This design was run with modified .lib files in place of the original ASAP7 PDK's. Gate delays, capacitances and power were changed (see the excerpt below), so these are not the results of the original ASAP7. The PDK's .lef, .gds and wire RC files are unchanged.

--- src/rtl/pipelined_addsub_pkg.sv ---
// Shared configuration helpers for the pipelined adder/subtractor:
// segment width derivation and the legality rule for (N, STAGES).
package pipelined_addsub_pkg;

    localparam int DEFAULT_N      = 8;
    localparam int DEFAULT_STAGES = 2;

    function automatic int seg_width(input int n, input int stages);
        return n / stages;
    endfunction

    // The width must split into equal, non-empty segments.
    function automatic bit cfg_ok(input int n, input int stages);
        return (stages >= 1) && (stages <= n) && ((n % stages) == 0);
    endfunction

endpackage

--- src/rtl/pipelined_addsub_if.sv ---
// Operand/result handshake bundle for pipelined_addsub. The master side
// supplies operand beats and accepts results; the slave side is the adder.
interface pipelined_addsub_if
    import pipelined_addsub_pkg::*;
#(
    parameter int N = DEFAULT_N
);

    logic         in_valid;
    logic         in_ready;
    logic [N-1:0] a;
    logic [N-1:0] b;
    logic         sub;
    logic         cin;
    logic         out_valid;
    logic         out_ready;
    logic [N:0]   sum;
    logic         ovf;

    modport master (
        output in_valid, a, b, sub, cin, out_ready,
        input  in_ready, out_valid, sum, ovf
    );

    modport slave (
        input  in_valid, a, b, sub, cin, out_ready,
        output in_ready, out_valid, sum, ovf
    );

endinterface

--- src/rtl/addsub_segment.sv ---
// W-bit ripple-carry chain resolving one pipeline segment of the sum.
module addsub_segment #(
    parameter int W = 4
) (
    input  logic [W-1:0] a,
    input  logic [W-1:0] b,
    input  logic         ci,
    output logic [W-1:0] s,
    output logic         co
);

    logic [W:0] c;

    assign c[0] = ci;

    for (genvar i = 0; i < W; i++) begin : g_bit
        full_adder u_fa (
            .a  (a[i]),
            .b  (b[i]),
            .ci (c[i]),
            .s  (s[i]),
            .co (c[i+1])
        );
    end

    assign co = c[W];

endmodule

--- src/rtl/full_adder.sv ---
// One-bit full adder cell used to build the ripple segments.
module full_adder (
    input  logic a,
    input  logic b,
    input  logic ci,
    output logic s,
    output logic co
);

    assign s  = a ^ b ^ ci;
    assign co = (a & b) | (ci & (a ^ b));

endmodule

--- src/rtl/pipelined_addsub.sv ---
// Pipelined ripple-carry adder/subtractor: one W-bit segment per stage,
// a single global stall, and a valid/ready handshake on both sides.
module pipelined_addsub
    import pipelined_addsub_pkg::*;
#(
    parameter int N      = DEFAULT_N,
    parameter int STAGES = DEFAULT_STAGES
) (
    input logic               clk,
    input logic               rst,
    pipelined_addsub_if.slave bus
);

    localparam int W = seg_width(N, STAGES);

    if (!cfg_ok(N, STAGES)) begin : g_cfg_check
        $error("pipelined_addsub: N=%0d must be a multiple of STAGES=%0d with 1 <= STAGES <= N",
               N, STAGES);
    end

    logic advance;

    assign advance      = !bus.out_valid || bus.out_ready;
    assign bus.in_ready = advance;

    for (genvar k = 0; k < STAGES; k++) begin : g_stage
        localparam int LO = k * W;
        localparam int HI = LO + W;

        // Operand bits [N-1:LO] still to be summed, plus the carry into bit LO.
        logic [N-1:LO] op_a;
        logic [N-1:LO] op_b;
        logic          c_in;
        logic          v_in;
        logic [W-1:0]  seg_s;
        logic          seg_co;
        logic          v_d, v_q;
        logic          c_d, c_q;
        logic [HI-1:0] s_d, s_q;

        if (k == 0) begin : g_src
            assign op_a = bus.a;
            assign op_b = bus.sub ? ~bus.b : bus.b;
            assign c_in = bus.sub | bus.cin;
            assign v_in = bus.in_valid;
            always_comb s_d = advance ? seg_s : s_q;
        end else begin : g_src
            assign op_a = g_stage[k-1].g_fwd.a_q;
            assign op_b = g_stage[k-1].g_fwd.b_q;
            assign c_in = g_stage[k-1].c_q;
            assign v_in = g_stage[k-1].v_q;
            always_comb s_d = advance ? {seg_s, g_stage[k-1].s_q} : s_q;
        end

        addsub_segment #(.W(W)) u_seg (
            .a  (op_a[HI-1:LO]),
            .b  (op_b[HI-1:LO]),
            .ci (c_in),
            .s  (seg_s),
            .co (seg_co)
        );

        // NOTE: holding is written as "_d = _q" rather than by leaving _d
        // unassigned on a branch; an unassigned path would infer a latch.
        always_comb begin
            v_d = advance ? v_in   : v_q;
            c_d = advance ? seg_co : c_q;
        end

        // NOTE: state updates use non-blocking assignments so every stage
        // samples its predecessor's value from before the clock edge.
        always_ff @(posedge clk) begin
            if (rst) begin
                v_q <= 1'b0;
                c_q <= 1'b0;
                s_q <= '0;
            end else begin
                v_q <= v_d;
                c_q <= c_d;
                s_q <= s_d;
            end
        end

        if (k < STAGES - 1) begin : g_fwd
            logic [N-1:HI] a_d, a_q;
            logic [N-1:HI] b_d, b_q;

            always_comb begin
                a_d = advance ? op_a[N-1:HI] : a_q;
                b_d = advance ? op_b[N-1:HI] : b_q;
            end

            // NOTE: data registers are reset as well as valid, so sum and ovf
            // read as zero after reset instead of stale or unknown values.
            always_ff @(posedge clk) begin
                if (rst) begin
                    a_q <= '0;
                    b_q <= '0;
                end else begin
                    a_q <= a_d;
                    b_q <= b_d;
                end
            end
        end else begin : g_last
            logic ovf_d, ovf_q;

            // Carry into the MSB is recovered from the MSB sum bit: a ^ b ^ s.
            always_comb
                ovf_d = advance ? (op_a[N-1] ^ op_b[N-1] ^ seg_s[W-1] ^ seg_co) : ovf_q;

            always_ff @(posedge clk) begin
                if (rst) begin
                    ovf_q <= 1'b0;
                end else begin
                    ovf_q <= ovf_d;
                end
            end

            assign bus.out_valid = v_q;
            assign bus.sum       = {c_q, s_q};
            assign bus.ovf       = ovf_q;
        end
    end

endmodule
--- src/flat_wrapper.sv ---
// flat-port wrapper written by rule: the top's interface ports become plain ports
module pipelined_addsub_flat import pipelined_addsub_pkg::*;
#(
    parameter int N      = DEFAULT_N,
    parameter int STAGES = DEFAULT_STAGES
)
  (clk, rst, bus_in_valid, bus_a, bus_b, bus_sub, bus_cin, bus_out_ready, bus_in_ready, bus_out_valid, bus_sum, bus_ovf);
  pipelined_addsub_if #(.N(N)) bus_i ();
  input logic clk;
  input logic rst;
  input wire logic [$bits(bus_i.in_valid)-1:0] bus_in_valid;
  input wire logic [$bits(bus_i.a)-1:0] bus_a;
  input wire logic [$bits(bus_i.b)-1:0] bus_b;
  input wire logic [$bits(bus_i.sub)-1:0] bus_sub;
  input wire logic [$bits(bus_i.cin)-1:0] bus_cin;
  input wire logic [$bits(bus_i.out_ready)-1:0] bus_out_ready;
  output wire logic [$bits(bus_i.in_ready)-1:0] bus_in_ready;
  output wire logic [$bits(bus_i.out_valid)-1:0] bus_out_valid;
  output wire logic [$bits(bus_i.sum)-1:0] bus_sum;
  output wire logic [$bits(bus_i.ovf)-1:0] bus_ovf;
  assign bus_i.in_valid = bus_in_valid;
  assign bus_i.a = bus_a;
  assign bus_i.b = bus_b;
  assign bus_i.sub = bus_sub;
  assign bus_i.cin = bus_cin;
  assign bus_i.out_ready = bus_out_ready;
  assign bus_in_ready = bus_i.in_ready;
  assign bus_out_valid = bus_i.out_valid;
  assign bus_sum = bus_i.sum;
  assign bus_ovf = bus_i.ovf;
  pipelined_addsub #(.N(N), .STAGES(STAGES)) u_core (.clk(clk), .rst(rst), .bus(bus_i));
endmodule
--- config.mk ---
export PLATFORM = asap7
export DESIGN_NAME = pipelined_addsub_flat
export DESIGN_NICKNAME = d
export VERILOG_FILES = /design/src/rtl/pipelined_addsub_pkg.sv /design/src/rtl/pipelined_addsub_if.sv /design/src/rtl/addsub_segment.sv /design/src/rtl/full_adder.sv /design/src/rtl/pipelined_addsub.sv /design/src/flat_wrapper.sv
export SDC_FILE = /design/constraint.sdc
export NUM_CORES = 1
export LEC_CHECK = 0
export BUFFER_PORTS_ARGS = -buffer_cell BUFx2_ASAP7_75t_R
export CORE_MARGIN = 1.5
export CORE_UTILIZATION = 50
export CORNER = TC
export CTS_BUF_LIST = BUFx4_ASAP7_75t_R BUFx8_ASAP7_75t_R BUFx16f_ASAP7_75t_R
export DETAILED_ROUTE_END_ITERATION = 10
export GPL_ROUTABILITY_DRIVEN = 1
export PLACE_DENSITY = 0.88
export SETUP_SLACK_MARGIN = 10.0
export SYNTH_ARGS = -nofsm -noshare
export SYNTH_HDL_FRONTEND = slang
export SYNTH_HIERARCHICAL = 1
export SYNTH_MINIMUM_KEEP_SIZE = 0
export SYNTH_SLANG_ARGS = --single-unit
export TC_NLDM_LIB_FILES = /design/modified/asap7sc7p5t_AO_RVT_TT_nldm_211120.lib /design/modified/asap7sc7p5t_INVBUF_RVT_TT_nldm_220122.lib /design/modified/asap7sc7p5t_OA_RVT_TT_nldm_211120.lib /design/modified/asap7sc7p5t_SIMPLE_RVT_TT_nldm_211120.lib /design/modified/asap7sc7p5t_SEQ_RVT_TT_nldm_220123.lib
--- constraint.sdc ---
# times in ps, capacitances in fF
create_clock -name clk -period 545 [get_ports clk]
set_input_delay 27.25 -clock clk [delete_from_list [all_inputs] [get_ports clk]]
set_output_delay 27.25 -clock clk [all_outputs]
set_load 1 [all_outputs]
--- asap7_excerpts/config.mk ---
# Some lines of asap7/config.mk
# A value set with ?= is a default, which the design's own settings replace.
export DONT_USE_CELLS          = *x1p*_ASAP7* *xp*_ASAP7*
export DONT_USE_CELLS          += SDF* ICG*
export IO_PLACER_H             ?= M4
export IO_PLACER_V             ?= M5
export MIN_ROUTING_LAYER       ?= M2
export MIN_CLK_ROUTING_LAYER   ?= M4
export MAX_ROUTING_LAYER       ?= M7
--- asap7_excerpts/tech.lef ---
# Some lines of asap7/lef/asap7_tech_1x_201209.lef
LAYER M1
  TYPE ROUTING ;
  DIRECTION VERTICAL ;
  PITCH 0.036 ;
  WIDTH 0.018 ;
END M1
LAYER M2
  TYPE ROUTING ;
  DIRECTION HORIZONTAL ;
  WIDTH 0.018 ;
  PITCH 0.045 0.036 ;
END M2
LAYER M3
  TYPE ROUTING ;
  DIRECTION VERTICAL ;
  PITCH 0.036 ;
  WIDTH 0.018 ;
END M3
LAYER M4
  TYPE ROUTING ;
  DIRECTION HORIZONTAL ;
  PITCH 0.048 ;
  WIDTH 0.024 ;
END M4
LAYER M5
  TYPE ROUTING ;
  DIRECTION VERTICAL ;
  PITCH 0.048 ;
  WIDTH 0.024 ;
END M5
LAYER M6
  TYPE ROUTING ;
  DIRECTION HORIZONTAL ;
  PITCH 0.064 ;
  WIDTH 0.032 ;
END M6
LAYER M7
  TYPE ROUTING ;
  DIRECTION VERTICAL ;
  PITCH 0.064 ;
  WIDTH 0.032 ;
  TYPE ROUTING ;
  DIRECTION VERTICAL ;
END M7
# Some lines of asap7/lef/asap7sc7p5t_28_R_1x_220121a.lef
SITE asap7sc7p5t
  CLASS CORE ;
  SIZE 0.054 BY 0.270 ;
END asap7sc7p5t
--- asap7_excerpts/setRC.tcl ---
# Some lines of asap7/setRC.tcl
# kohm/um and fF/um, for estimates until the routed wires are extracted.
set_layer_rc -layer M2 -resistance 4.62311E-02 -capacitance 1.84542E-01
set_layer_rc -layer M3 -resistance 3.63251E-02 -capacitance 1.53955E-01
set_layer_rc -layer M4 -resistance 2.03083E-02 -capacitance 1.89434E-01
set_layer_rc -layer M5 -resistance 1.93005E-02 -capacitance 1.71593E-01
set_layer_rc -layer M6 -resistance 1.18619E-02 -capacitance 1.76146E-01
set_layer_rc -layer M7 -resistance 1.25311E-02 -capacitance 1.47030E-01
set_wire_rc -signal -resistance 3.23151E-02 -capacitance 1.73323E-01
set_wire_rc -clock -resistance 5.13971E-02 -capacitance 1.44549E-01
--- asap7_excerpts/modified/cells.lib ---
/* Modified .lib (not the original ASAP7 values) */
/* Excerpt of the modified library that the flow read. It holds, for a selection of cell families,
   the type with the most total area after synthesis of run 1. It also covers part of the worst
   setup path after layout of run 1. Some of that path's arcs have their delay table, with only the
   index points near the path's slews and loads. Where several tables fit an arc's edges, the
   slowest sets its delay; tables that set no delay on this path are left out. Further tables are
   examples, with their first few index points only. All files have the units and conditions of the
   first. Everything else is left out. */
/* /design/modified/asap7sc7p5t_AO_RVT_TT_nldm_211120.lib (modified) */
library (asap7sc7p5t_AO_RVT_TT_nldm_211120) {
  delay_model : table_lookup;
  capacitive_load_unit (1,ff);
  leakage_power_unit : "1pW";
  time_unit : "1ps";
  voltage_unit : "1V";
  nom_voltage : 0.7;
  lu_table_template (delay_template_7x7_x1) {
    variable_1 : input_net_transition;
    variable_2 : total_output_net_capacitance;
  }
  cell (AOI21x1_ASAP7_75t_R) {
    area : 0.11664;
    leakage_power () {
      value : 181.551;
    }
    pin (Y) {
      direction : output;
      function : "(!A1 * !B) + (!A2 * !B)";
      timing () {
        related_pin : "A1";
        timing_sense : negative_unate;
        timing_type : combinational;
        cell_rise (delay_template_7x7_x1) {
          index_1 ("5, 10");
          index_2 ("0.36, 0.72, 1.44");
          values ( \
            "6.49695, 7.71196, 10.0466", \
            "7.48865, 8.69213, 11.0407" \
          );
        }
      }
    }
    pin (A1) {
      direction : input;
      capacitance : 1.55753;
    }
    pin (A2) {
      direction : input;
      capacitance : 1.3486;
    }
    pin (B) {
      direction : input;
      capacitance : 1.58812;
    }
  }
}
/* /design/modified/asap7sc7p5t_INVBUF_RVT_TT_nldm_220122.lib (modified) */
library (asap7sc7p5t_INVBUF_RVT_TT_nldm_211120) {
  lu_table_template (delay_template_7x7_x1) {
    variable_1 : input_net_transition;
    variable_2 : total_output_net_capacitance;
  }
  cell (BUFx12f_ASAP7_75t_R) {
    area : 0.26244;
    leakage_power () {
      value : 1137.78;
    }
    pin (Y) {
      direction : output;
      function : "A";
      timing () {
        related_pin : "A";
        timing_sense : positive_unate;
        timing_type : combinational;
        cell_rise (delay_template_7x7_x1) {
          index_1 ("5, 10, 20");
          index_2 ("5.76, 11.52");
          values ( \
            "17.0085, 19.9082", \
            "18.9963, 21.8926", \
            "22.6173, 25.4997" \
          );
        }
      }
    }
    pin (A) {
      direction : input;
      capacitance : 2.29602;
    }
  }
  cell (INVx3_ASAP7_75t_R) {
    area : 0.0729;
    leakage_power () {
      value : 313.091;
    }
    pin (Y) {
      direction : output;
      function : "!A";
      timing () {
        related_pin : "A";
        timing_sense : negative_unate;
        timing_type : combinational;
        cell_rise (delay_template_7x7_x1) {
          index_1 ("40, 80");
          index_2 ("1.44, 2.88, 5.76");
          values ( \
            "14.6573, 19.3032, 26.221", \
            "19.6784, 26.0994, 35.6062" \
          );
        }
      }
    }
    pin (A) {
      direction : input;
      capacitance : 1.83753;
    }
  }
}
/* /design/modified/asap7sc7p5t_OA_RVT_TT_nldm_211120.lib (modified) */
library (asap7sc7p5t_OA_RVT_TT_nldm_211120) {
  lu_table_template (delay_template_7x7_x1) {
    variable_1 : input_net_transition;
    variable_2 : total_output_net_capacitance;
  }
  power_lut_template (power_template_7x7_x1) {
    variable_1 : input_transition_time;
    variable_2 : total_output_net_capacitance;
  }
  cell (OA211x2_ASAP7_75t_R) {
    area : 0.11664;
    leakage_power () {
      value : 358.088;
    }
    pin (Y) {
      direction : output;
      function : "(A1 * B * C) + (A2 * B * C)";
      internal_power () {
        related_pin : "C";
        when : "(!A1 * A2 * B)";
        rise_power (power_template_7x7_x1) {
          index_1 ("5, 10");
          index_2 ("1.44, 2.88, 5.76");
          values ( \
            "0.131365, 0.13568, 0.141193", \
            "0.129989, 0.134401, 0.140293" \
          );
        }
      }
    }
    pin (A1) {
      direction : input;
      capacitance : 0.683329;
    }
    pin (A2) {
      direction : input;
      capacitance : 0.723671;
    }
    pin (B) {
      direction : input;
      capacitance : 0.551337;
    }
    pin (C) {
      direction : input;
      capacitance : 0.566236;
    }
  }
  cell (OA21x2_ASAP7_75t_R) {
    area : 0.10206;
    pin (Y) {
      direction : output;
      function : "(A1 * B) + (A2 * B)";
      timing () {
        related_pin : "A2";
        timing_sense : positive_unate;
        timing_type : combinational;
        cell_rise (delay_template_7x7_x1) {
          index_1 ("5, 10, 20");
          index_2 ("1.44, 2.88");
          values ( \
            "15.7763, 18.6042", \
            "16.9084, 19.7372", \
            "19.3128, 22.1675" \
          );
        }
      }
    }
    pin (A1) {
      direction : input;
      capacitance : 0.776558;
    }
    pin (A2) {
      direction : input;
      capacitance : 0.818847;
    }
    pin (B) {
      direction : input;
      capacitance : 0.801716;
    }
  }
}
/* /design/modified/asap7sc7p5t_SIMPLE_RVT_TT_nldm_211120.lib (modified) */
library (asap7sc7p5t_SIMPLE_RVT_TT_nldm_211120) {
  lu_table_template (delay_template_7x7_x1) {
    variable_1 : input_net_transition;
    variable_2 : total_output_net_capacitance;
  }
  power_lut_template (power_template_7x7_x1) {
    variable_1 : input_transition_time;
    variable_2 : total_output_net_capacitance;
  }
  cell (AND2x2_ASAP7_75t_R) {
    area : 0.08748;
    leakage_power () {
      value : 211.198;
    }
    pin (Y) {
      direction : output;
      function : "(A * B)";
      timing () {
        related_pin : "A";
        timing_sense : positive_unate;
        timing_type : combinational;
        cell_rise (delay_template_7x7_x1) {
          index_1 ("5, 10, 20");
          index_2 ("1.44, 2.88");
          values ( \
            "11.9692, 14.1763", \
            "12.7153, 14.9157", \
            "14.1372, 16.3339" \
          );
        }
      }
    }
    pin (A) {
      direction : input;
      capacitance : 0.497826;
    }
    pin (B) {
      direction : input;
      capacitance : 0.542112;
    }
  }
  cell (FAx1_ASAP7_75t_R) {
    area : 0.20412;
    leakage_power () {
      value : 432.866;
    }
    pin (CON) {
      direction : output;
      function : "(!A * !B) + (!A * !CI) + (!B * !CI)";
      timing () {
        related_pin : "B";
        timing_sense : negative_unate;
        timing_type : combinational;
        when : "(!A * CI)";
        cell_rise (delay_template_7x7_x1) {
          index_1 ("10, 20, 40, 80");
          index_2 ("1.44, 2.88");
          values ( \
            "26.4712, 37.3208", \
            "29.5053, 40.3613", \
            "35.5195, 46.377", \
            "46.3466, 59.0611" \
          );
        }
      }
      internal_power () {
        related_pin : "CI";
        when : "(!A * B)";
        rise_power (power_template_7x7_x1) {
          index_1 ("5, 10, 20");
          index_2 ("0.72, 1.44");
          values ( \
            "0.17274, 0.173411", \
            "0.171519, 0.172109", \
            "0.16779, 0.169581" \
          );
        }
      }
    }
    pin (SN) {
      direction : output;
      function : "(A * B * !CI) + (A * !B * CI) + (!A * B * CI) + (!A * !B * !CI)";
    }
    pin (A) {
      direction : input;
      capacitance : 2.32024;
    }
    pin (B) {
      direction : input;
      capacitance : 2.53582;
    }
    pin (CI) {
      direction : input;
      capacitance : 1.89796;
    }
  }
  cell (NAND2x1_ASAP7_75t_R) {
    area : 0.08748;
    leakage_power () {
      value : 118.606;
    }
    pin (Y) {
      direction : output;
      function : "(!A) + (!B)";
      timing () {
        related_pin : "A";
        timing_sense : negative_unate;
        timing_type : combinational;
        cell_rise (delay_template_7x7_x1) {
          index_1 ("5, 10, 20");
          index_2 ("0.72, 1.44");
          values ( \
            "9.6507, 12.4074", \
            "11.246, 14.0932", \
            "14.6482, 17.4417" \
          );
        }
      }
    }
    pin (A) {
      direction : input;
      capacitance : 1.11891;
    }
    pin (B) {
      direction : input;
      capacitance : 1.11907;
    }
  }
  cell (NOR2x2_ASAP7_75t_R) {
    area : 0.1458;
    leakage_power () {
      value : 301.992;
    }
    pin (Y) {
      direction : output;
      function : "(!A * !B)";
      timing () {
        related_pin : "A";
        timing_sense : negative_unate;
        timing_type : combinational;
        cell_rise (delay_template_7x7_x1) {
          index_1 ("5, 10");
          index_2 ("1.44, 2.88, 5.76");
          values ( \
            "8.48226, 11.0838, 16.2022", \
            "9.83871, 12.4571, 17.601" \
          );
        }
      }
    }
    pin (A) {
      direction : input;
      capacitance : 2.08525;
    }
    pin (B) {
      direction : input;
      capacitance : 2.2149;
    }
  }
  cell (OR2x2_ASAP7_75t_R) {
    area : 0.08748;
    leakage_power () {
      value : 253.814;
    }
    pin (Y) {
      direction : output;
      function : "(A) + (B)";
      timing () {
        related_pin : "A";
        timing_sense : positive_unate;
        timing_type : combinational;
        cell_rise (delay_template_7x7_x1) {
          index_1 ("5, 10");
          index_2 ("1.44, 2.88");
          values ( \
            "18.877, 22.3191", \
            "20.6769, 24.1353" \
          );
        }
      }
    }
    pin (A) {
      direction : input;
      capacitance : 0.521919;
    }
    pin (B) {
      direction : input;
      capacitance : 0.536387;
    }
  }
  cell (XNOR2x2_ASAP7_75t_R) {
    area : 0.16038;
    leakage_power () {
      value : 399.748;
    }
    pin (Y) {
      direction : output;
      function : "(A * B) + (!A * !B)";
      timing () {
        related_pin : "A";
        timing_sense : negative_unate;
        timing_type : combinational;
        when : "!B";
        cell_rise (delay_template_7x7_x1) {
          index_1 ("5, 10, 20");
          index_2 ("1.44, 2.88, 5.76");
          values ( \
            "18.5176, 20.6411, 24.4829", \
            "19.3766, 21.4945, 25.3478", \
            "20.9983, 23.1139, 26.9615" \
          );
        }
      }
    }
    pin (A) {
      direction : input;
      capacitance : 1.01156;
    }
    pin (B) {
      direction : input;
      capacitance : 0.977962;
    }
  }
}
/* /design/modified/asap7sc7p5t_SEQ_RVT_TT_nldm_220123.lib (modified) */
library (asap7sc7p5t_SEQ_RVT_TT_nldm_220123) {
  lu_table_template (delay_template_7x7) {
    variable_1 : input_net_transition;
    variable_2 : total_output_net_capacitance;
  }
  power_lut_template (passive_power_template_7x1) {
    variable_1 : input_transition_time;
  }
  cell (DFFHQNx1_ASAP7_75t_R) {
    area : 0.2916;
    leakage_power () {
      value : 615.695;
    }
    pin (QN) {
      direction : output;
      function : "IQN";
      timing () {
        related_pin : "CLK";
        timing_sense : non_unate;
        timing_type : rising_edge;
        cell_rise (delay_template_7x7) {
          index_1 ("20, 40");
          index_2 ("0.72, 1.44");
          values ( \
            "31.6405, 34.6171", \
            "34.9349, 37.913" \
          );
        }
      }
    }
    pin (CLK) {
      direction : input;
      capacitance : 0.531704;
      internal_power () {
        when : "(!D * !QN)";
        fall_power (passive_power_template_7x1) {
          index_1 ("5, 10, 20");
          values ( \
            "0.614006, 0.610333, 0.604021" \
          );
        }
      }
    }
    pin (D) {
      direction : input;
      capacitance : 0.625881;
    }
    ff (IQN,IQNN) {
      clocked_on : "CLK";
      next_state : "!D";
    }
  }
}
# results with the modified .lib
After elaboration in Yosys (flattened, before gate mapping)

Index checks and enable logic that the tools add are counted.

Flip-flop bits (word level): 25
Input port bits: 22

Reduce and logical (&&, ||, !) cells: 2
Bitwise logic cells: 44
Muxes and demuxes: 1

Operators with widths:

| cell              | number |
|---|---|
| XOR 1 bit         | 18 |
| bitwise AND 1 bit | 16 |
| OR 1 bit          | 9 |
| 2-to-1 mux 8 bit  | 1 |
| NOT 8 bit         | 1 |
| logical NOT 1 bit | 1 |
| logical OR 1 bit  | 1 |

Longest topological paths before layout

Gate-level depths: netlist of run 1.

Depth after elaboration: 11
Mapped depth: 12

Hierarchy

The synthesis of run 1 kept the hierarchy.

Modules (own cells, without submodules):

| module           | area each (um^2) | instances | cells an instance | sequential area each (um^2) |
|---|---|---|---|---|
| pipelined_addsub | 16.417           | 1         | 119               | 7.290 |
| full_adder       | 0.350            | 8         | 3                 | 0.000 |

Worst setup path after synthesis of run 1

Ideal clock, no wire load.

Path kind: in2reg
Start point: input port bus_sub
End point: register u_core.g_stage[0].s_q[3]
Library setup time: 10.6 ps
Data required time: 534.4 ps
Slack: 220.1 ps
Data arrival time: 314.3 ps
Stages on the path: 11
Cell sequence: BUFx2 OR2x2 FAx1 INVx3 FAx1 INVx3 FAx1 INVx3 FAx1 INVx3 OA211x2

RTL lines:

| item                                   | RTL line               | source |
|---|---|---|
| start: declaration                     | flat_wrapper.sv:14     | `input wire logic [$bits(bus_i.sub)-1:0] bus_sub;` |
| OR 1 bit                               | pipelined_addsub.sv:44 | `assign c_in = bus.sub \| bus.cin;` |
| named net u_core.g_stage[0].c_in       | pipelined_addsub.sv:33 | `logic c_in;` |
| bitwise AND 1 bit                      | full_adder.sv:11       | `assign co = (a & b) \| (ci & (a ^ b));` |
| OR 1 bit                               | full_adder.sv:11       |  |
| named net u_core.g_stage[0].u_seg.c[1] | addsub_segment.sv:12   | `logic [W:0] c;` |
| bitwise AND 1 bit                      | full_adder.sv:11       |  |
| OR 1 bit                               | full_adder.sv:11       |  |
| named net u_core.g_stage[0].u_seg.c[2] | addsub_segment.sv:12   |  |
| bitwise AND 1 bit                      | full_adder.sv:11       |  |
| OR 1 bit                               | full_adder.sv:11       |  |
| named net u_core.g_stage[0].u_seg.c[3] | addsub_segment.sv:12   |  |
| XOR 1 bit                              | full_adder.sv:10       | `assign s = a ^ b ^ ci;` |
| named net u_core.g_stage[0].seg_s[3]   | pipelined_addsub.sv:35 | `logic [W-1:0] seg_s;` |
| end signal: assignment                 | pipelined_addsub.sv:76 | `s_q <= '0;` |
| end signal: assignment                 | pipelined_addsub.sv:80 | `s_q <= s_d;` |
| end: declaration                       | pipelined_addsub.sv:39 | `logic [HI-1:0] s_d, s_q;` |

The timed path passes the listed nets, and every way through them passes these cells.
A chain may end at the register's enable or synchronous reset.

Worst setup path in the final report of run 1

Start point: register u_core/g_stage[0].g_fwd.b_q[4] (netlist bit)
End point: register u_core.g_stage[1].g_last.ovf_q (netlist: u_core/bus.ovf)

Cells in the longest elaborated chain, start to end: 10

RTL lines:

| item                                   | RTL line                | source |
|---|---|---|
| start: declaration                     | pipelined_addsub.sv:86  | `logic [N-1:HI] b_d, b_q;` |
| start signal: assignment               | pipelined_addsub.sv:98  | `b_q <= '0;` |
| start signal: assignment               | pipelined_addsub.sv:101 | `b_q <= b_d;` |
| XOR 1 bit                              | full_adder.sv:11        |  |
| bitwise AND 1 bit                      | full_adder.sv:11        |  |
| OR 1 bit *                             | full_adder.sv:11        |  |
| named net u_core.g_stage[1].u_seg.c[1] | addsub_segment.sv:12    |  |
| bitwise AND 1 bit *                    | full_adder.sv:11        |  |
| OR 1 bit *                             | full_adder.sv:11        |  |
| named net u_core.g_stage[1].u_seg.c[2] | addsub_segment.sv:12    |  |
| bitwise AND 1 bit *                    | full_adder.sv:11        |  |
| OR 1 bit *                             | full_adder.sv:11        |  |
| named net u_core.g_stage[1].u_seg.c[3] | addsub_segment.sv:12    |  |
| XOR 1 bit *                            | full_adder.sv:10        |  |
| named net u_core.g_stage[1].seg_s[3]   | pipelined_addsub.sv:35  |  |
| XOR 1 bit * (2 in a row)               | pipelined_addsub.sv:109 | `ovf_d = advance ? (op_a[N-1] ^ op_b[N-1] ^ seg_s[W-1] ^ seg_co) : ovf_q;` |
| end signal: assignment                 | pipelined_addsub.sv:115 | `ovf_q <= ovf_d;` |
| end: declaration                       | pipelined_addsub.sv:105 | `logic ovf_d, ovf_q;` |

The timed path passes the listed nets; every way through them passes the cells marked *.

The excerpt's cells in the synthesized netlist of run 1

Instances and area:

| library cell    | number | total area (um^2) |
|---|---|---|
| DFFHQNx1        | 25     | 7.290 |
| OA211x2         | 22     | 2.566 |
| FAx1            | 8      | 1.633 |
| INVx3           | 16     | 1.166 |
| NAND2x1         | 12     | 1.050 |
| OR2x2           | 11     | 0.962 |
| XNOR2x2         | 6      | 0.962 |
| BUFx12f         | 2      | 0.525 |
| OA21x2          | 3      | 0.306 |
| NOR2x2          | 1      | 0.146 |
| AOI21x1         | 1      | 0.117 |
| AND2x2          | 1      | 0.087 |
| other types (6) | 35     | 2.406 |
| total           | 143    | 19.216 |

Cell delays on the worst setup path of the routed design of run 1

Extracted parasitics: loads include the wires, and delays are computed at the effective capacitance, not at the whole load.

Path kind: reg2reg
Clock arrival at the launching flip-flop: 60.8 ps

Arc by arc:

| library cell | timing arc | edges      | wire delay to the input (ps) | input transition (ps) | fanout | output load (fF) | arc delay (ps) |
|---|---|---|---|---|---|---|---|
| DFFHQNx1     | CLK->QN    | rise->rise | 0.0                          | 29.8                  | 1      | 0.80             | 33.6 |
| INVx1        | A->Y       | rise->fall | 0.1                          | 11.2                  | 2      | 3.63             | 19.8 |
| FAx1         | B->CON     | fall->rise | 0.3                          | 31.5                  | 1      | 2.15             | 38.3 |
| INVx3        | A->Y       | rise->fall | 0.2                          | 54.7                  | 1      | 1.99             | 15.4 |
| FAx1         | CI->CON    | fall->rise | 0.1                          | 17.8                  | 1      | 1.92             | 30.5 |
| INVx3        | A->Y       | rise->fall | 0.1                          | 51.0                  | 1      | 1.97             | 14.9 |
| FAx1         | CI->CON    | fall->rise | 0.1                          | 17.0                  | 1      | 1.95             | 30.5 |
| INVx3        | A->Y       | rise->fall | 0.1                          | 51.4                  | 1      | 2.15             | 15.5 |
| FAx1         | CI->SN     | fall->fall | 0.2                          | 17.8                  | 1      | 1.97             | 60.6 |
| INVx3        | A->Y       | fall->rise | 0.2                          | 59.5                  | 2      | 1.73             | 18.2 |
| XNOR2x2      | B->Y       | rise->fall | 0.2                          | 20.9                  | 1      | 1.06             | 23.9 |
| XNOR2x2      | A->Y       | fall->rise | 0.1                          | 6.7                   | 1      | 0.85             | 17.9 |
| OA21x2       | A2->Y      | rise->rise | 0.1                          | 6.3                   | 1      | 0.69             | 14.6 |

Data arrival time: 396.2 ps
Data required time: 601.2 ps
Slack: 205.0 ps

# results with the modified .lib
==> reports/results.ini, run 1 <==
[hold_path]
worstHoldPathType = primary input to flip-flop

[place]
globalplace.congestion = 0.497
io_buffers = 33
detailed_place.area_sq_um = 21.8
numPlacedInstances = 211
hpwlAfterDp_um = 237

[synth]
part_of_the_yosys_area_used_for_sequential_elements_pct = 37.9
synth_cells = 143
synth_cell_type_count = 18
synth_area_sq_um = 19.2
synth.ff_latch_count = 25
yosysWarnings = 43
synth_area_per_cell_sq_um = 0.134
mappedNetlistNets = 173

[cells_and_area]
area_growth_from_synthesis_to_final_layout_pct = 16.9
layout_common_cells = BUFx2, DFFHQNx1, OA211x2
drive_above_1_share_pct = 60.9
stdcell_count = 218
nNetsFinal = 205
layout.cells.most_common = BUFx2
post-route-cell-area_sq_um = 22.5
antenna_cells_inserted = 0
layout.filler_cells = 175

[clock_network]
post-cts-setup-buffer-count = 0
ctsResizeCount = 0
cts_num_sinks = 25
cts.htree.levels = 1
worst_setup_hold_path_clk_slew_ps = 30
cts_root_buf = BUFx4
tritoncts.num_buffers = 3
clockBufferDepth = 2
tritoncts = built
insertion_delay_ps = 61

[routing]
routed_via_density = 5.13
finalWirelength_um = 293
drt_pass1_iterations = 2
detailroute.via_count = 1119
antenna_violating_nets_post_route = 0
drt_iter0_markers = 60
wire_length_per_cell_after_detailed_routing_um = 1.34
remaining_drc_errors = 0

[timing]
setup_repair_after_global_routing_missed_its_margin = no
finalCritPeriodShare_pct = 62.4
fin_crit_ps = 340
post_route_skew_ps = 2.93
max_slew.worst_pin.slew_ps = 185
fin_setup_tns_ps = 0
slew_headroom_pct = 42.0
setup_viol_count_final = 0
timing_hold_violations_final = 0
slew_violations = 0
fmax_mhz = 2940

[floorplan]
core.rowCount = 22
die_area_sq_um = 84.6
die_y_um = 9.20
starting_density_of_the_core_pct = 52.6
core_sq_um = 36.6
die_width_um = 9.20
design.portCount = 34

[grt]
first_pass_grt_wire_length_um = 500
first_global_vias = 1133
grt_use_total_pct = 4.47
global_route.overflow_total = 0
grt_max_degree = 32

[setup_path]
timing.critical_path.slowest_cell_delay_ps = 61
cpMaxStageDelayCell = FAx1
crit_path_end_kind = flip-flop
timing.critical_path.buf_inv = 5
path_cells = INVx1, FAx1, INVx3, FAx1, INVx3, FAx1, INVx3, FAx1, INVx3, XNOR2x2, XNOR2x2, OA21x2
startpoint_type_of_the_worst_setup_path = flip-flop
worstPathRequired_ps = 601
crit_type = flip-flop to flip-flop
critical_path_peak_fanout = 2
critPathArrivalTime_ps = 396
critical-path-top-delay-family = adder cells

[power_and_ir_drop]
p_leak_nw = 36.7
power.ir.vdd_worst_mv = 1.78
cellPowerDensity_nw_per_um2 = 6230

[job]
cap_viol_max_count = 0

[outcome]
run_status = completed

==> path summary, 6_finish.rpt <==
kind                                                startpoint              endpoint  slack [ps]  depth (start not counted)
worst max-delay path            u_core/g_stage[0].g_fwd.b_q[4]        u_core/bus.ovf         205                         12
worst min-delay path                                       rst  u_core/bus.out_valid          15                          4
worst max register to register  u_core/g_stage[0].g_fwd.b_q[4]        u_core/bus.ovf         205                         12
worst min register to register           u_core/g_stage[0].v_q  u_core/bus.out_valid          35                          1
==> worst register-to-register path: cells and delay by family (launching register included) <==
family | cells | stage delay, ps
AOI/OAI and AO/OA | 1 | 15
xor gates and xnor gates | 2 | 42
adders and majority gates | 4 | 161
buffers and inverters | 5 | 84
DFF | 1 | 34
==> final cells by class <==
class | count | area, sq um | share of cell area, %
multi-input combinational | 71 | 8.72 | 38.8
sequential | 25 | 7.29 | 32.4
timing repair buffer | 36 | 2.62 | 11.7
inverter | 38 | 2.14 | 9.54
tap | 44 | 1.28 | 5.71
clock buffer | 4 | 0.408 | 1.82
==> state kept, by name, indices dropped and copies added (netlist names) <==
register                  cells
u_core/g_stage.v_q            1
u_core/bus.ovf                1
u_core/g_stage.s_q           12
u_core/g_stage.g_fwd.a_q      4
u_core/bus.out_valid          1
u_core/g_stage.g_fwd.b_q      4
u_core/g_stage.c_q            2
==> synthesized netlist by cell type (all sizes together) <==
| cell type | instances | area share, % |
|---|---|---|
| NOR2 | 2 | 1.2 |
| AND2 | 1 | 0.46 |
| FA | 8 | 8.5 |
| OR2 | 11 | 5.0 |
| INV | 38 | 11 |
| DFFHQN | 25 | 38 |
| AOI21 | 1 | 0.61 |
| OA211 | 22 | 13 |
| XOR2 | 5 | 4.2 |
| NAND2 | 12 | 5.5 |
| XNOR2 | 6 | 5.0 |
| OA21 | 3 | 1.6 |
| BUF | 9 | 5.5 |
==> metal layers <==
metal	vias up	GRT usage [%]	routed length [um]
M2	581	9.36	121
M5	0	2.50	15
M4	18	1.98	23
M3	45	8.18	132
M1	475	-	-
M6	0	0	0
M7	-	0	0
==> report_power, final <==
group	internal, W	leakage [nW]	switching, W
registers	0.0000676	15.2	0.00000314
clock network	0.00000890	0.664	0.0000169
logic	0.0000200	20.9	0.0000234
==> kinds of logic (layout without fill, tap and decap cells) <==
logic type	Yosys count	in the layout	synth area share (%)
buffers and inverters	47	78	16.7
AOI/OAI and AO/OA	26	26	15.6
and+or+nand+nor	26	26	12.1
DFF	25	25	37.9
xor gates and xnor gates	11	11	9.18
adders and majority gates	8	8	8.50
==> metrics by stage <==
| stage | hold slack, ps | worst slack [ps] | util (%) | power [W] |
|---|---|---|---|---|
| 3_3_place_gp | 36.3 | 212 | 59.7 | 0.000116 |
| 5_1_grt | 13.0 | 194 | 61.4 | 0.000145 |
| 2_1_floorplan | 24.8 | 220 | - | 0.000110 |
| 3_5_place_dp | 36.5 | 203 | 59.7 | 0.000117 |
| 6_report | 14.8 | 205 | 61.4 | 0.000140 |
| 4_1_cts | 13.9 | 203 | 61.4 | 0.000141 |
==> what timing repair did <==
item                       in CTS  in global routing
setup endpoints to repair       0                  0
hold buffers                    3                  0
hold endpoints to repair        2                  0
No activity file was read; power rests on OpenSTA's default activity.
==> run 2: changes to the inputs <==
Settings changed: ABC_AREA set to 1, PLACE_DENSITY 0.88 to 0.87.
Clock period 545 ps to 350 ps, I/O delays scaled along.
# results with the modified .lib
==> run 2 against run 1 <==
Clock-buffer cell count unchanged. Utilization rose by 2.7 points. Power grew 58%. Hold slack worse by 14 ps. Largest cell class unchanged. Setup slack got worse by 180 ps. Non-clock buffer count grew 11. First-iteration DRC count decreased by 42%. Maximum frequency up 4.4%. Combinational power is 57% higher. Highest routed layer unchanged. Area after synthesis increased by 3.8%. Sequential share of layout area down 1.9 points. Register-to-register slack lost 180 ps.
==> reports/results.ini, run 2 <==
[outcome]
run_status = completed

[power_and_ir_drop]
seq_power_share_pct = 51.1  ; +0.5 points
overall_power_consumption_w = 0.000221  ; +58%
clock_power_share_pct = 18.2  ; -0.2 points
cellPowerDensity_nw_per_um2 = 9270  ; +49%
p_int_w = 0.000145  ; +51%
net-switching-power_w = 0.0000759  ; +75%
p_leak_nw = 35.1  ; -4.4%
switching_power_share_of_the_total_pct = 34.3  ; +3.3 points
comb_power_share_pct = 30.7  ; -0.3 points
power.ir.vdd_worst_mv = 2.77  ; +56%

[grt]
top_usage_layer = M3
first_global_vias = 1315  ; +16%
grt_use_total_pct = 4.57  ; +0.096 points
m4_usage_pct = 1.96  ; -0.028 points
grt_max_degree = 28  ; -13%
globalRoutem3Util_pct = 8.92  ; +0.74 points
first_pass_grt_wire_length_um = 513  ; +2.6%
global_route.overflow_total = 0  ; unchanged
m2_track_demand_over_resource_in_global_routing_pct = 8.15  ; -1.2 points

[setup_path]
critical_path_peak_fanout = 2  ; unchanged
r2r_cells = 12  ; unchanged
startpoint_type_of_the_worst_setup_path = flip-flop
crit_path_end_kind = flip-flop
ff2ff_setup_slack_ps = 24  ; -181 ps
critPathArrivalTime_ps = 378  ; -19 ps
worstSetupStartpoint = u_core/g_stage[0].g_fwd.b_q[4]
critical_path.reg2reg.startpoint = u_core/g_stage[0].g_fwd.b_q[4]
worstPathRequired_ps = 402  ; -199 ps
crit_type = flip-flop to flip-flop
worstSetupEndpoint = u_core/bus.ovf
rr_endpoint = u_core/bus.ovf

[clock_network]
cts_num_sinks = 25  ; unchanged
insertion_delay_ps = 61  ; about the same
cts.htree.levels = 1  ; unchanged
ctsResizeCount = 0  ; unchanged
post-cts-setup-buffer-count = 0  ; unchanged
cts_root_buf = BUFx4
tritoncts.num_buffers = 3  ; unchanged
tritoncts = built
worst_setup_hold_path_clk_slew_ps = 29  ; about the same
clockBufferDepth = 2  ; unchanged
ctsHoldBuffers = 11  ; +8

[routing]
finalWirelength_um = 304  ; +3.8%
antenna_violating_nets_post_route = 0  ; unchanged
drt_iter0_markers = 35  ; -42%
remaining_drc_errors = 0  ; unchanged
route.m4.wl_um = 29  ; +26%
wire_length_per_cell_after_detailed_routing_um = 1.26  ; -6.1%
routed_via_density = 5.21  ; +1.5%
drt_pass1_iterations = 2  ; unchanged
m3_routed_length_um = 141  ; +6.8%
detail_route.wirelength.m2_um = 107  ; -12%
detailroute.via_count = 1256  ; +12%

[cells_and_area]
layout_common_cells = BUFx2, INVx1, AOI21x1, DFFHQNx1, AO21x1
drive_above_1_share_pct = 41.6  ; -19 points
nNetsFinal = 228  ; +11%
final_util_pct = 64.1  ; +2.7 points
layout_top_registers = u_core/g_stage.s_q: 12 flops, u_core/g_stage.g_fwd.a_q: 4 flops, u_core/g_stage.g_fwd.b_q: 4 flops
antenna_cells_inserted = 0  ; unchanged
area_growth_from_synthesis_to_final_layout_pct = 19.6
largest_reg_flops = 12  ; unchanged
layout.filler_cells = 208  ; +19%
layout.cells.most_common = BUFx2
largest-register = u_core/g_stage.s_q

[timing]
final.hold.worst_slack_ps = 1.03  ; -13.8 ps
post_route_skew_ps = 2.70  ; -0.235 ps
layout_setup_ws_ps = 24.4  ; -181 ps
timing_hold_violations_final = 0  ; unchanged
setup_repair_after_global_routing_missed_its_margin = no
fin_crit_ps = 326  ; -14.5 ps
finalCritPeriodShare_pct = 93.0  ; +31 points
slew_headroom_pct = 55.8  ; +14 points
fmax_mhz = 3070  ; +4.4%
setup_viol_count_final = 0  ; unchanged
max_slew.worst_pin.slew_ps = 142  ; -44.0 ps
fin_setup_tns_ps = 0  ; unchanged
slew_violations = 0  ; unchanged

[synth]
synth_async_sr_flop_share_pct = 0  ; unchanged
synthFlopType = DFFHQNx1
synth_area_per_cell_sq_um = 0.129  ; -4.2%
yosys-top-cells-area = DFFHQNx1, AOI21x1, AO21x1
synth.ff_latch_count = 25  ; unchanged
synth_area_sq_um = 19.9  ; +3.8%
yosysWarnings = 43  ; unchanged
yosys.area.top_type_share_pct = 36.5  ; -1.4 points
yosys-top-cells-count = INVx1, AOI21x1, DFFHQNx1, AO21x1, INVx3
synth_cell_type_count = 16  ; -2
leading_cell_type_by_number_of_instances_after_synthesis = INVx1
part_of_the_yosys_area_used_for_sequential_elements_pct = 36.5  ; -1.4 points
synth_cells = 155  ; +8.4%
yosys.area.top_type = DFFHQNx1
mappedNetlistNets = 185  ; +6.9%

[place]
detailedPlace.worstSlack_ps = 23.9  ; -179 ps
hpwlAfterDp_um = 231  ; -2.3%
globalplace.congestion = 0.496  ; -0.20%
io_buffers = 33  ; unchanged

[job]
cap_viol_max_count = 0  ; unchanged

[floorplan]
starting_density_of_the_core_pct = 53.6  ; +1.1 points
die_y_um = 9.32  ; +1.3%
die_area_sq_um = 86.8  ; +2.5%
core.rowCount = 22  ; unchanged
core_sq_um = 37.2  ; +1.8%
design.portCount = 34  ; unchanged
die_width_um = 9.32  ; +1.3%

[hold_path]
worstHoldPathType = primary input to flip-flop
startpoint_of_the_worst_hold_path = bus_a[6]

run 2: power groups by stage:
stage	Clock (W)	Sequential, W	Combinational, W
after floorplan	0	0.000116	0.0000572
after global placement	0	0.000117	0.0000659
after detailed placement	0	0.000117	0.0000668
after CTS	0.0000407	0.000113	0.0000685
after global routing	0.0000427	0.000114	0.0000720
final	0.0000402	0.000113	0.0000679
run 2: critical path, cell delays in order (launching register included):
cell and delay (ps):
DFFHQNx1 37, INVx1 18, FAx1 34, INVx3 15, FAx1 30, INVx3 15, FAx1 30, INVx3 15
FAx1 60, INVx3 18, XOR2x2 19, XOR2x2 17, AOI21x1 9
run 2: metal layers:
layer  part of all wire (%)  vias up
M7                        0        -
M6                        0        0
M5                      8.6        0
M4                      9.5       15
M3                       46       59
M2                       35      661
M1                        -      521
run 2: logic make-up after synthesis:
kind of cell               count (synthesis)  synth area share (%)
and+or+nand+nor                            2                  1.17
AOI/OAI and AO/OA                         49                  25.3
adders and majority gates                  8                  8.19
DFF                                       25                  36.5
buffers and inverters                     60                  20.0
xor gates and xnor gates                  11                  8.85
run 2: how the worst min path moves through the flow:
stage,to,slack [ps],cells after the start
final,u_core/g_stage[0].g_fwd.a_q[6],1,4
after global routing,u_core/g_stage[0].v_q,0.8,4
after CTS,u_core/g_stage[0].g_fwd.a_q[6],0.07,4
after detailed placement,u_core/g_stage[1].s_q[0],35,1
after global placement,u_core/g_stage[1].s_q[0],34,1
after floorplan,u_core/g_stage[0].g_fwd.a_q[7],27,2
run 2: through the flow:
stage	area, sq um	instances
final	23.9	241
after CTS	23.7	239
after global routing	23.9	241
after global placement	22.5	224
after detailed placement	22.5	224
after floorplan	19.9	155
run 2: final cells by class:
cell class	instances	area, sq um	share of cell area (%)
Clock buffer	4	0.408	1.71
Timing Repair Buffer	47	3.44	14.4
Sequential cell	25	7.29	30.6
Multi-Input combinational cell	70	8.68	36.4
Tap cell	44	1.28	5.38
Inverter	51	2.76	11.6
==> run 3: changes to the inputs <==
Settings changed: ABC_AREA 1 to unset, CAP_MARGIN set to 20, GPL_TIMING_DRIVEN set to 0, PLACE_DENSITY 0.87 to 0.88.
# results with the modified .lib
==> run 3 against run 2 <==
Non-clock buffer count fell by 3. Via count down 5.0%. Combinational power up 3%. Sequential share of layout area rose by 0.47 points. Utilization up 0.13 points. First-iteration DRC count down 60%. Global-route usage up 0.28 points. Power barely moved. Clock power increased by 2%. Clock skew increased by 1.7 ps. Largest cell class unchanged.
==> reports/results.ini, run 3 (synthesis gave the netlist of run 1 again) <==
[routing]
routed_via_density = 5.28  ; +1.3%
finalWirelength_um = 318  ; +4.6%
remaining_drc_errors = 0  ; unchanged
wire_length_per_cell_after_detailed_routing_um = 1.41  ; +12%
antenna_violating_nets_post_route = 0  ; unchanged
drt_pass1_iterations = 2  ; unchanged
detailroute.via_count = 1193  ; -5.0%
drt_iter0_markers = 14  ; -60%

[timing]
fin_setup_tns_ps = 0  ; unchanged
timing_hold_violations_final = 0  ; unchanged
fin_crit_ps = 333  ; +7.40 ps
slew_headroom_pct = 78.9  ; +23 points
post_route_skew_ps = 4.39  ; +1.69 ps
slew_violations = 0  ; unchanged
fmax_mhz = 3000  ; -2.2%
setup_viol_count_final = 0  ; unchanged
setup_repair_after_global_routing_missed_its_margin = yes
max_slew.worst_pin.slew_ps = 67.4  ; -74.1 ps
finalCritPeriodShare_pct = 95.1  ; +2.1 points
final.hold.worst_slack_ps = 2.15  ; +1.12 ps

[cells_and_area]
area_growth_from_synthesis_to_final_layout_pct = 22.2
drive_above_1_share_pct = 64.3  ; +23 points
nNetsFinal = 213  ; -6.6%
layout_common_cells = BUFx2, DFFHQNx1, OA211x2
stdcell_count = 226  ; -6.2%
largest-register = u_core/g_stage.s_q
antenna_cells_inserted = 0  ; unchanged
final_util_pct = 64.2  ; +0.13 points
largest_reg_flops = 12  ; unchanged
layout.cells.most_common = BUFx2
layout_top_registers = u_core/g_stage.s_q: 12 flops, u_core/g_stage.g_fwd.a_q: 4 flops, u_core/g_stage.g_fwd.b_q: 4 flops

[clock_network]
clockBufferDepth = 2  ; unchanged
tritoncts = built
insertion_delay_ps = 63  ; +2 ps
tritoncts.num_buffers = 3  ; unchanged
cts.htree.levels = 1  ; unchanged
worst_setup_hold_path_clk_slew_ps = 35  ; +5 ps
cts_root_buf = BUFx4
post-cts-setup-buffer-count = 0  ; unchanged
cts_num_sinks = 25  ; unchanged

[place]
hpwlAfterDp_um = 256  ; +11%
numPlacedInstances = 219  ; -2.2%
globalplace.congestion = 0.477  ; -3.8%
io_buffers = 32  ; -3.0%

[grt]
first_global_vias = 1187  ; -9.7%
grt_max_degree = 16  ; -43%
first_pass_grt_wire_length_um = 544  ; +6.0%
grt_use_total_pct = 4.85  ; +0.28 points
global_route.overflow_total = 0  ; unchanged

[power_and_ir_drop]
power.ir.vdd_worst_mv = 3.38  ; +22%
cellPowerDensity_nw_per_um2 = 9410  ; +1.5%
p_leak_nw = 39.9  ; +14%

[floorplan]
core_sq_um = 36.6  ; -1.7%
starting_density_of_the_core_pct = 52.6  ; -1.1 points
core.rowCount = 22  ; unchanged
design.portCount = 34  ; unchanged
die_y_um = 9.20  ; -1.2%
die_width_um = 9.20  ; -1.2%
die_area_sq_um = 84.6  ; -2.5%

[job]
cap_viol_max_count = 0  ; unchanged

[setup_path]
crit_path_end_kind = flip-flop
crit_type = flip-flop to flip-flop
critPathArrivalTime_ps = 387  ; +10 ps
worstPathRequired_ps = 404  ; +2 ps
startpoint_type_of_the_worst_setup_path = flip-flop
critical_path_peak_fanout = 2  ; unchanged

[hold_path]
worstHoldPathType = primary input to flip-flop

[outcome]
run_status = completed

==> run 3: changes by cell type in the layout (fill, tap and decap cells not counted), sizes merged <==
cell,before,now
AND2,0,1
AO21,22,0
AOI21,25,1
BUF,51,47
INV,51,39
NAND2,0,12
OA21,2,3
OA211,0,22
OR2,0,11
XNOR2,5,6
XOR2,6,5
==> run 3: timing repair <==
item,CTS,global route
setup endpoints to repair,1,1
hold buffers,3,0
cloned,0,0
endpoints found under the hold margin,2,0
resized for setup,0,3
==> run 3: path summary, 6_finish.rpt <==
path	startpoint	endpoint	slack [ps]	cells after the start
worst max register to register	u_core/g_stage[0].g_fwd.b_q[4]	u_core/bus.ovf	17	12
worst max-delay path	u_core/g_stage[0].g_fwd.b_q[4]	u_core/bus.ovf	17	12
worst min register to register	u_core/g_stage[0].v_q	u_core/bus.out_valid	35	1
worst min-delay path	bus_b[4]	u_core/g_stage[0].g_fwd.b_q[4]	2	4
==> run 3: metal layers <==
metal	wire length, um	global-route usage, %	up-vias
M7	0	0	-
M6	0	0	0
M5	17	2.35	0
M4	33	2.22	16
M3	142	9.08	77
M2	124	10.1	609
M1	-	-	491
==> run 3: metrics by stage <==
step,worst slack [ps],total power [W],area [sq um]
final,17.1,0.000221,23.5
after global routing,5.98,0.000229,23.5
after CTS,9.51,0.000222,23.4
after detailed placement,16.7,0.000184,22.8
after global placement,18.4,0.000182,22.8
after floorplan,29.1,0.000171,19.2
==> run 3: final cells by class <==
class | count | area (sq um)
multi-input cells | 71 | 8.72
well taps | 44 | 1.28
repair buffers | 35 | 2.55
plain buffers | 9 | 1.06
inverters | 38 | 2.19
clock buffers | 3 | 0.306
flip-flops and latches | 25 | 7.29
fillers | 182 | 13.1
clock inverters | 1 | 0.0875
==> run 3: critical path: stages (launching register included) <==
cell      delay [ps]
DFFHQNx1          36
INVx2             13
FAx1              32
INVx3             15
FAx1              30
INVx3             15
FAx1              30
INVx3             15
FAx1              60
INVx3             18
XNOR2x2           24
XNOR2x2           18
OA21x2            15
==> run 3: where the power goes <==
group	total, W	leakage, nW	internal [W]	switching, W
Combinational	0.0000697	24.0	0.0000323	0.0000373
Clock	0.0000412	0.707	0.0000114	0.0000298
Sequential	0.000110	15.2	0.000105	0.00000507
